===== src/rtl/mips32_pkg.sv =====
// Shared MIPS32 constants: datapath width, register address width and
// the named architectural registers used by the pipeline and benches.
package mips32_pkg;
  localparam int DATA_W     = 32;
  localparam int REG_ADDR_W = 5;

  localparam int REG_ZERO = 0;
  localparam int REG_T0   = 8;
  localparam int REG_T1   = 9;
  localparam int REG_T2   = 10;
endpackage


===== src/rtl/regfile_mp_sb_if.sv =====
// Register-file bus: NRD flat-packed read ports, one write port, the
// reservation port, busy count and the debug read port.
interface regfile_mp_sb_if #(
  parameter int DATA_W = 32,
  parameter int ADDR_W = 5,
  parameter int NRD    = 2
);
  logic [NRD*ADDR_W-1:0] rd_addr;
  logic [NRD*DATA_W-1:0] rd_data;
  logic [NRD-1:0]        rd_busy;
  logic                  wr_en;
  logic [ADDR_W-1:0]     wr_addr;
  logic [DATA_W-1:0]     wr_data;
  logic                  rsv_en;
  logic [ADDR_W-1:0]     rsv_addr;
  logic [ADDR_W:0]       busy_cnt;
  logic [ADDR_W-1:0]     dbg_addr;
  logic [DATA_W-1:0]     dbg_data;

  modport master (
    output rd_addr, wr_en, wr_addr, wr_data, rsv_en, rsv_addr, dbg_addr,
    input  rd_data, rd_busy, busy_cnt, dbg_data
  );
  modport slave (
    input  rd_addr, wr_en, wr_addr, wr_data, rsv_en, rsv_addr, dbg_addr,
    output rd_data, rd_busy, busy_cnt, dbg_data
  );
endinterface


===== src/rtl/regfile_busy_tracker.sv =====
// Per-register busy scoreboard. A reservation sets the bit, a write-back
// releases it; a same-cycle reserve of the same register wins so the new
// owner keeps it. busy_cnt follows the vector incrementally.
module regfile_busy_tracker
  import mips32_pkg::*;
#(
  parameter int ADDR_W   = 5,
  parameter int ZERO_REG = 1
) (
  input  logic                   clk,
  input  logic                   rst,
  input  logic                   i_wr_en,
  input  logic [ADDR_W-1:0]      i_wr_addr,
  input  logic                   i_rsv_en,
  input  logic [ADDR_W-1:0]      i_rsv_addr,
  output logic [2**ADDR_W-1:0]   o_busy,
  output logic [2**ADDR_W-1:0]   o_rel,
  output logic [ADDR_W:0]        o_cnt
);
  localparam int DEPTH = 2**ADDR_W;

  logic             w_wr_ok, w_rsv_ok, w_set_new, w_clr;
  logic [DEPTH-1:0] w_set, w_rel;
  logic [DEPTH-1:0] r_busy;
  logic [ADDR_W:0]  r_cnt;

  // register 0 can never be reserved or released when it is hard-wired
  assign w_wr_ok  = i_wr_en  && !(ZERO_REG != 0 && i_wr_addr  == ADDR_W'(REG_ZERO));
  assign w_rsv_ok = i_rsv_en && !(ZERO_REG != 0 && i_rsv_addr == ADDR_W'(REG_ZERO));

  // one-hot set/release decode; reserve masks release on the same register
  always_comb begin
    w_set = '0;
    w_rel = '0;
    if (w_rsv_ok) w_set[i_rsv_addr] = 1'b1;
    if (w_wr_ok)  w_rel[i_wr_addr]  = 1'b1;
    w_rel = w_rel & ~w_set;
  end

  assign w_set_new = w_rsv_ok && !r_busy[i_rsv_addr];
  assign w_clr     = |(w_rel & r_busy);

  // busy vector and its population count
  always_ff @(posedge clk or negedge rst) begin
    if (!rst) begin
      r_busy <= '0;
      r_cnt  <= '0;
    end else begin
      r_busy <= (r_busy & ~w_rel) | w_set;
      r_cnt  <= r_cnt + (ADDR_W+1)'(w_set_new) - (ADDR_W+1)'(w_clr);
    end
  end

  assign o_busy = r_busy;
  assign o_rel  = w_rel;
  assign o_cnt  = r_cnt;
endmodule


===== src/rtl/regfile_mp_sb.sv =====
// Multi-read, single-write register file with optional write bypass,
// optional hard-wired zero register, busy scoreboard and debug port.
module regfile_mp_sb
  import mips32_pkg::*;
#(
  parameter int DATA_W   = mips32_pkg::DATA_W,
  parameter int ADDR_W   = mips32_pkg::REG_ADDR_W,
  parameter int NRD      = 2,
  parameter int BYPASS   = 1,
  parameter int ZERO_REG = 1
) (
  input  logic            clk,
  input  logic            rst,
  regfile_mp_sb_if.slave  bus
);
  localparam int DEPTH = 2**ADDR_W;

  logic [DATA_W-1:0] r_mem [DEPTH];
  logic [DEPTH-1:0]  w_busy, w_rel;
  logic              w_wr_ok;

  assign w_wr_ok = bus.wr_en && !(ZERO_REG != 0 && bus.wr_addr == ADDR_W'(REG_ZERO));

  regfile_busy_tracker #(.ADDR_W(ADDR_W), .ZERO_REG(ZERO_REG)) u_busy (
    .clk        (clk),
    .rst        (rst),
    .i_wr_en    (bus.wr_en),
    .i_wr_addr  (bus.wr_addr),
    .i_rsv_en   (bus.rsv_en),
    .i_rsv_addr (bus.rsv_addr),
    .o_busy     (w_busy),
    .o_rel      (w_rel),
    .o_cnt      (bus.busy_cnt)
  );

  // storage array; register 0 stays 0 when hard-wired
  always_ff @(posedge clk or negedge rst) begin
    if (!rst) begin
      for (int k = 0; k < DEPTH; k++) r_mem[k] <= '0;
    end else if (w_wr_ok) begin
      r_mem[bus.wr_addr] <= bus.wr_data;
    end
  end

  // read ports: zero reg, then bypass, then array; all held at 0 in reset
  for (genvar g = 0; g < NRD; g++) begin : g_rd
    logic [ADDR_W-1:0] w_ra;
    logic              w_zero, w_byp;
    assign w_ra   = bus.rd_addr[g*ADDR_W +: ADDR_W];
    assign w_zero = (ZERO_REG != 0) && (w_ra == ADDR_W'(REG_ZERO));
    assign w_byp  = (BYPASS != 0) && bus.wr_en && (w_ra == bus.wr_addr);
    assign bus.rd_data[g*DATA_W +: DATA_W] = (!rst || w_zero) ? '0 :
                                             w_byp ? bus.wr_data : r_mem[w_ra];
    // a releasing write hides the hazard only when its data is bypassed
    assign bus.rd_busy[g] = w_busy[w_ra] && !((BYPASS != 0) && w_rel[w_ra]);
  end

  assign bus.dbg_data = r_mem[bus.dbg_addr];
endmodule


===== src/flat_wrapper.sv =====
// flat-port wrapper written by rule: the top's interface ports become plain ports
module regfile_mp_sb_flat import mips32_pkg::*;
#(
  parameter int DATA_W   = mips32_pkg::DATA_W,
  parameter int ADDR_W   = mips32_pkg::REG_ADDR_W,
  parameter int NRD      = 2,
  parameter int BYPASS   = 1,
  parameter int ZERO_REG = 1
)
  (clk, rst, bus_rd_addr, bus_wr_en, bus_wr_addr, bus_wr_data, bus_rsv_en, bus_rsv_addr, bus_dbg_addr, bus_rd_data, bus_rd_busy, bus_busy_cnt, bus_dbg_data);
  regfile_mp_sb_if #(.DATA_W(DATA_W), .ADDR_W(ADDR_W), .NRD(NRD)) bus_i ();
  input  logic clk;
  input  logic rst;
  input wire logic [$bits(bus_i.rd_addr)-1:0] bus_rd_addr;
  input wire logic [$bits(bus_i.wr_en)-1:0] bus_wr_en;
  input wire logic [$bits(bus_i.wr_addr)-1:0] bus_wr_addr;
  input wire logic [$bits(bus_i.wr_data)-1:0] bus_wr_data;
  input wire logic [$bits(bus_i.rsv_en)-1:0] bus_rsv_en;
  input wire logic [$bits(bus_i.rsv_addr)-1:0] bus_rsv_addr;
  input wire logic [$bits(bus_i.dbg_addr)-1:0] bus_dbg_addr;
  output wire logic [$bits(bus_i.rd_data)-1:0] bus_rd_data;
  output wire logic [$bits(bus_i.rd_busy)-1:0] bus_rd_busy;
  output wire logic [$bits(bus_i.busy_cnt)-1:0] bus_busy_cnt;
  output wire logic [$bits(bus_i.dbg_data)-1:0] bus_dbg_data;
  assign bus_i.rd_addr = bus_rd_addr;
  assign bus_i.wr_en = bus_wr_en;
  assign bus_i.wr_addr = bus_wr_addr;
  assign bus_i.wr_data = bus_wr_data;
  assign bus_i.rsv_en = bus_rsv_en;
  assign bus_i.rsv_addr = bus_rsv_addr;
  assign bus_i.dbg_addr = bus_dbg_addr;
  assign bus_rd_data = bus_i.rd_data;
  assign bus_rd_busy = bus_i.rd_busy;
  assign bus_busy_cnt = bus_i.busy_cnt;
  assign bus_dbg_data = bus_i.dbg_data;
  regfile_mp_sb #(.DATA_W(DATA_W), .ADDR_W(ADDR_W), .NRD(NRD), .BYPASS(BYPASS), .ZERO_REG(ZERO_REG)) u_core (.clk(clk), .rst(rst), .bus(bus_i));
endmodule

===== config.mk =====
export PLATFORM = asap7
export DESIGN_NAME = regfile_mp_sb_flat
export DESIGN_NICKNAME = d
export VERILOG_FILES = /design/src/rtl/mips32_pkg.sv /design/src/rtl/regfile_mp_sb_if.sv /design/src/rtl/regfile_busy_tracker.sv /design/src/rtl/regfile_mp_sb.sv /design/src/flat_wrapper.sv
export SDC_FILE = /design/constraint.sdc
export NUM_CORES = 2
export LEC_CHECK = 0
export ABC_AREA = 1
export BUFFER_PORTS_ARGS = -buffer_cell BUFx2_ASAP7_75t_R
export CAP_MARGIN = 10
export CORE_ASPECT_RATIO = 2
export CORE_MARGIN = 1
export CORE_UTILIZATION = 50
export CORNER = BC
export CTS_BUF_LIST = BUFx16f_ASAP7_75t_R
export DETAILED_ROUTE_END_ITERATION = 10
export PLACE_DENSITY = 0.66
export SLEW_MARGIN = 20
export SYNTH_ARGS = -nofsm -noshare
export SYNTH_HDL_FRONTEND = slang
export SYNTH_SLANG_ARGS = --single-unit

===== constraint.sdc =====
# times in ps, capacitances in fF
create_clock -name clk -period 490 [get_ports clk]
set_input_delay 49 -clock clk [delete_from_list [all_inputs] [get_ports clk]]
set_output_delay 49 -clock clk [all_outputs]
set_load 0.5 [all_outputs]

======== After elaboration in Yosys (flattened, before gate mapping) ========
Cells that the tools add are included.
operators by class
  shift operators ......................... 0
  multiplexer cells ....................... 32
  $lt $le $gt $ge ......................... 11
  reduce and logical (&&, ||, !) cells .... 23
  $mul .................................... 0
  bitwise operators ....................... 10
  $add $sub $neg .......................... 2
  divide/modulo/power cells ............... 0
  eq/ne operators ......................... 2
operators with widths
  cell                count
  $bwmux 1024         1
  $bmux 32 s5         3
  $mux 32             13
  $demux 32 s5        1
  $and 32x32->32      3
  $not 32->32         2
  $or 32x32->32       1
  $reduce_or 32->1    1
  $bmux 1 s5          5
  $ge 6x6->1 const B  4
  $lt 5x6->1 const B  4
  $not 5->6           4
  $logic_not 5->1     4
  $demux 1 s5         2
  $eq 5x5->1          2
  $ge 5x1->1 const B  2
  $logic_and 1x1->1   10
  $mux 1              7
  $add 6x1->6         1
  $logic_not 1->1     6
  $lt 6x1->1 const B  1
  $sub 6x1->6         1
  $logic_or 1x1->1    2
word-level totals
  memories kept ........................... 0
  latch bits .............................. 0
  memory bits (read-only) ................. 0
  bits in writable memories ............... 0
  logic and storage cells ................. 114
  register bits after elaboration ......... 1062

======== Depth between registers and ports, before layout ========
  depth in word-level cells ............... 11
  depth in mapped cells ................... 17
  depth with buffers taken out ............ 16

======== Cells and area by module ========
From an unflattened synthesis, not the netlist that was laid out.
unflattened totals
  cells, all modules ...................... 10030
  area total of the unflattened synthesis .. 1256.709 sq um
modules (own cells, without submodules)
  module                seq. area each (sq um)  area an instance (sq um)  instances  cells each
  regfile_mp_sb         376.047                 1199.292                  1          9579
  regfile_busy_tracker  14.026                  57.416                    1          451

======== Least setup slack after synthesis ========
No wires, ideal clock.
  path kind ............................... input port to flip-flop
  start point ............................. input bus_rsv_addr[1]
  end point ............................... register u_core.u_busy.r_cnt[4] (netlist: u_core.u_busy.o_cnt[4])
  setup time .............................. 14.7 ps
  arrival ................................. 315.7 ps
  path slack .............................. 159.6 ps
  required time ........................... 475.3 ps
  stages .................................. 17
  path through ............................ BUFx6f NAND2x2 NOR2x2 NAND2x2 NAND2x1 NOR2x1 NOR2x1 NAND2x1 NOR2x1 NAND2x1 NOR3x1 XOR2x2 AND2x2 FAx1 INVx1 AO32x1 XOR2x2
between the ends
  longest elaborated chain between the ends .. 10
RTL lines
  item                                                            line                        source
  start: declaration                                              flat_wrapper.sv:19          input wire logic [$bits(bus_i.rsv_addr)-1:0] bus_rsv_addr;
  $lt 5x6->1 (not written as such) or $ge 5x1->1 (tied branches)  regfile_busy_tracker.sv:35  if (w_rsv_ok) w_set[i_rsv_addr] = 1'b1;
  $logic_and 1x1->1 (not written as such)                         regfile_busy_tracker.sv:35
  $mux 1 (not written as such)                                    regfile_busy_tracker.sv:35
  $demux 1 s5                                                     regfile_busy_tracker.sv:35
  $mux 32                                                         regfile_busy_tracker.sv:35
  $not 32->32                                                     regfile_busy_tracker.sv:37  w_rel = w_rel & ~w_set;
  $and 32x32->32                                                  regfile_busy_tracker.sv:37
  $and 32x32->32                                                  regfile_busy_tracker.sv:41  assign w_clr = |(w_rel & r_busy);
  $reduce_or 32->1                                                regfile_busy_tracker.sv:41
  $sub 6x1->6 *                                                   regfile_busy_tracker.sv:50  r_cnt <= r_cnt + (ADDR_W+1)'(w_set_new) - (ADDR_W+1)'(w_clr);
  end signal: assignment                                          regfile_busy_tracker.sv:50
  end: declaration                                                regfile_busy_tracker.sv:25  logic [ADDR_W:0] r_cnt;
Every way passes the cells marked *; elsewhere a longest branch is shown, timed or not. The select of a mux whose other input is x is not followed.
A chain may end at the register's enable or synchronous reset.

======== Worst setup path after layout ========
  start point ............................. input bus_rd_addr[5]
  end point ............................... output bus_rd_data[59]
between the ends
  longest elaborated chain between the ends .. 6
RTL lines
  item                                        line                 source
  start: declaration                          flat_wrapper.sv:14   input wire logic [$bits(bus_i.rd_addr)-1:0] bus_rd_addr;
  $not 5->6 (not written as such)             regfile_mp_sb.sv:53  w_byp ? bus.wr_data : r_mem[w_ra];
  $bmux 32 s5                                 regfile_mp_sb.sv:53
  $mux 32 (not written as such) (2 in a row)  regfile_mp_sb.sv:53
  $mux 32                                     regfile_mp_sb.sv:53
  $mux 32 *                                   regfile_mp_sb.sv:52  assign bus.rd_data[g*DATA_W +: DATA_W] = (!rst || w_zero) ? '0 :
  end: declaration                            flat_wrapper.sv:21   output wire logic [$bits(bus_i.rd_data)-1:0] bus_rd_data;
Marks and branches as above.

==> flow_summary.toml <==
[clock_tree]
htreeDepth = 2
cts_buffers = 50
cts_root_buffer = "BUFx16f"
cts_tree = "done"
clk_latency_ps = 77
cts.reportedPaths.clkPinSlew_ps = 17
clkSinkCount = 1029
clockBufferDepth = 3
post-cts-setup-buffers = 0

[synthesis]
ys_ff_latch = 1029
synth_top_cell_by_area = "DFFASRHQNx1"
ys_async_sr_fraction_pct = 100
synthCells = 9050
yosysWarnings = 1
synth_area_leaders = "DFFASRHQNx1 35%, AO21x1 19%, NOR2x1 9.8%, OA21x2 6.7%, BUFx2 6.0%"
synth_area_mm2 = 0.00112
synth-seq-area-share_pct = 34.8
synth.distinct_cells = 43
synth_ff_type = "DFFASRHQNx1"
synth.top_cell.area_share_pct = 34.8
syn_avg_cell_area_um2 = 0.124

[run_status]
violations = "setup timing"
status = "finished with violations"

[critical_path]
critical_path_class = "primary input to output port"
path_max_fanout = 53
worstPathArrival_ps = 450
critPathLaunchType = "primary input"
end_kind = "output port"
required_ps = 441

[floorplan]
core_area_mm2 = 0.00223
row_count = 247
die_w_um = 35.5
die_area_mm2 = 0.00245
io_pins = 165
die_h_um = 69.0
initial_core_util_pct = 50.3

[timing]
maxSlewViolCount = 0
clock_skew_ps = 5.37
grt_setup_unrepaired = "false"
timing.final.ws_setup_ps = -8.79
fmax_ghz = 2.00
slew_headroom_pct = 10.2
finalCritPeriodShare_pct = 102
worst_pin_slew_ps = 287
setup_viol = 3
hold_violations = 0
period_minus_slack_ps = 499

[cells_and_area]
instances_no_fill = 10300
drive_gt1_share_pct = 16.7
nets = 9728
antenna-diode-count = 0
syn_to_final_growth_pct = 5.51
final_util_pct = 53.1

[route]
first_pass_iters = 6
wirelength_mm = 43.4
first_iter_violations = 3256
ant_nets = 0
via_count = 98800
avgRoutedWirePerCell_um = 4.21
remaining_drc_errors = 0
viasPerCell = 9.58

[placement]
gp_congestion = 0.635
place_ws_ps = 35.1
portBuffers = 164
dp.cells = 10200
place_hpwl_mm = 26.6

[power]
p_switching_mw = 4.19
comb_power_share_pct = 37.5
power.leakage_nw = 541
p_clk_share_pct = 19.3
ir_worst_vdd_mv = 4.66
power.internal_mw = 6.95
swShare_pct = 37.6
seqPwrFrac_pct = 43.2
p_per_area_mw_per_mm2 = 9420

[global_route]
grt_pass1_vias = 84100
track_usage_pct = 20.5
grt_overflow_total = 0
grt_max_degree = 108
grt_pass1_wl_mm = 59.0

[min_path]
hold_class = "primary input to asynchronous set/reset pin"

[flow_run]
cap_violations = 0
==> logic make-up after synthesis <==
kind of cell               share of synthesized area, %
AOI/OAI and AO/OA                                  39.9
and+or+nand+nor                                    15.7
buffers and inverters                              9.32
DFF                                                34.8
xor gates and xnor gates                          0.289
adders and majority gates                        0.0182
other                                           0.00390
==> synth_stat cells, drive strengths merged, types with 110 or more instances <==
| library cell | number |
|---|---|
| AO21 | 2444 |
| NOR2 | 1274 |
| DFFASRHQN | 1029 |
| BUF | 932 |
| INV | 800 |
| OA21 | 734 |
| NAND2 | 409 |
| AO221 | 322 |
| AOI21 | 192 |
| OAI21 | 150 |
| AO32 | 144 |
| OA211 | 110 |
==> metrics by stage <==
stage / power [mW] / TNS (ps) / area (um^2) / hold WS, ps
6_report: 11.1 / -12.2 / 1180 / 8.61
2_1_floorplan: 8.23 / 0 / 1170 / 32.1
3_5_place_dp: 8.93 / 0 / 1160 / 38.2
3_3_place_gp: 8.89 / 0 / 1160 / 38.2
5_1_grt: 11.4 / 0 / 1180 / 5.01
4_1_cts: 11.0 / 0 / 1180 / 0.556
==> routing by layer <==
layer	vias to the layer above	global-route usage [%]	wire length, um
M1	31500	-	-
M2	54300	40.8	11200
M3	11100	43.5	21600
M4	1762	7.32	7700
M5	47	8.14	2880
M6	23	0.0859	48
M7	-	0.283	75
==> worst max-delay path, stage by stage <==
cell	delay [ps]
BUFx6f	20
INVx4	33
NOR2x2	22
INVx2	34
BUFx6f	26
OA21x2	39
OA21x2	16
AO221x1	21
AO32x1	26
AOI21x1	12
BUFx2	19
==> cell usage in the layout, fill, tap and decap left out, drive strengths merged, types with 2 or more instances in the layout <==
cell type	netlist	layout
AND3	36	36
AOI21	192	192
OAI21	150	150
INV	800	834
AO22	108	108
NOR3	28	28
XNOR2	11	11
AO32	144	144
AOI221	100	100
OA22	5	5
NAND2	409	409
AO21	2444	2444
OR4	2	2
CKINVDC	0	2
BUF	932	518
OR3	14	14
OAI22	18	18
OA21	734	734
DFFASRHQN	1029	1029
NAND3	46	46
AO221	322	322
OA211	110	110
TIEHI	1	1029
OR2	4	4
XOR2	9	9
AOI22	8	8
AND2	97	97
NOR2	1274	1274
AOI211	19	19
==> layout make-up <==
| cell class | count | area, um^2 |
|---|---|---|
| Clock buffer | 50 | 16.0 |
| Fill cell | 12100 | 1050 |
| Multi-Input combinational cell | 6288 | 629 |
| Clock inverter | 36 | 2.90 |
| Tie cell | 1029 | 45.0 |
| Inverter | 800 | 35.7 |
| Tap cell | 618 | 18.0 |
| Sequential cell | 1029 | 390 |
| Timing Repair Buffer | 468 | 46.8 |
==> flip-flops by register name, indices dropped and copies added, names as in the netlist <==
name	cells
u_core.r_mem	992
u_core.u_busy.o_busy	31
u_core.u_busy.o_cnt	6
==> power groups by stage <==
stage / clock (mW) / sequential [mW] / combinational, mW
CTS: 2.14 / 4.80 / 4.10
global route: 2.22 / 4.85 / 4.30
detailed placement: 0 / 4.86 / 4.08
floorplan: 0 / 4.73 / 3.50
global placement: 0 / 4.85 / 4.04
finish: 2.15 / 4.81 / 4.18
==> what timing repair did <==
action	CTS	global route
hold buffers	14	0
endpoints found under the setup margin	0	3
gates resized for setup	0	2
hold endpoints to repair	166	0
==> worst paths after layout <==
kind | startpoint | end | slack [ps] | cells after the start
max in group asynchronous | rst | u_core.r_mem[218] | 272 | 4
min | rst | u_core.r_mem[833] | 9 | 3
min in group clk | bus_wr_data[1] | u_core.r_mem[33] | 17 | 2
max | bus_rd_addr[5] | bus_rd_data[59] | -9 | 11
max reg2reg | u_core.u_busy.o_busy[10] | u_core.u_busy.o_cnt[4] | 178 | 13
min reg2reg | u_core.u_busy.o_busy[8] | u_core.u_busy.o_busy[8] | 38 | 1
(Power assumes the default switching activity.)
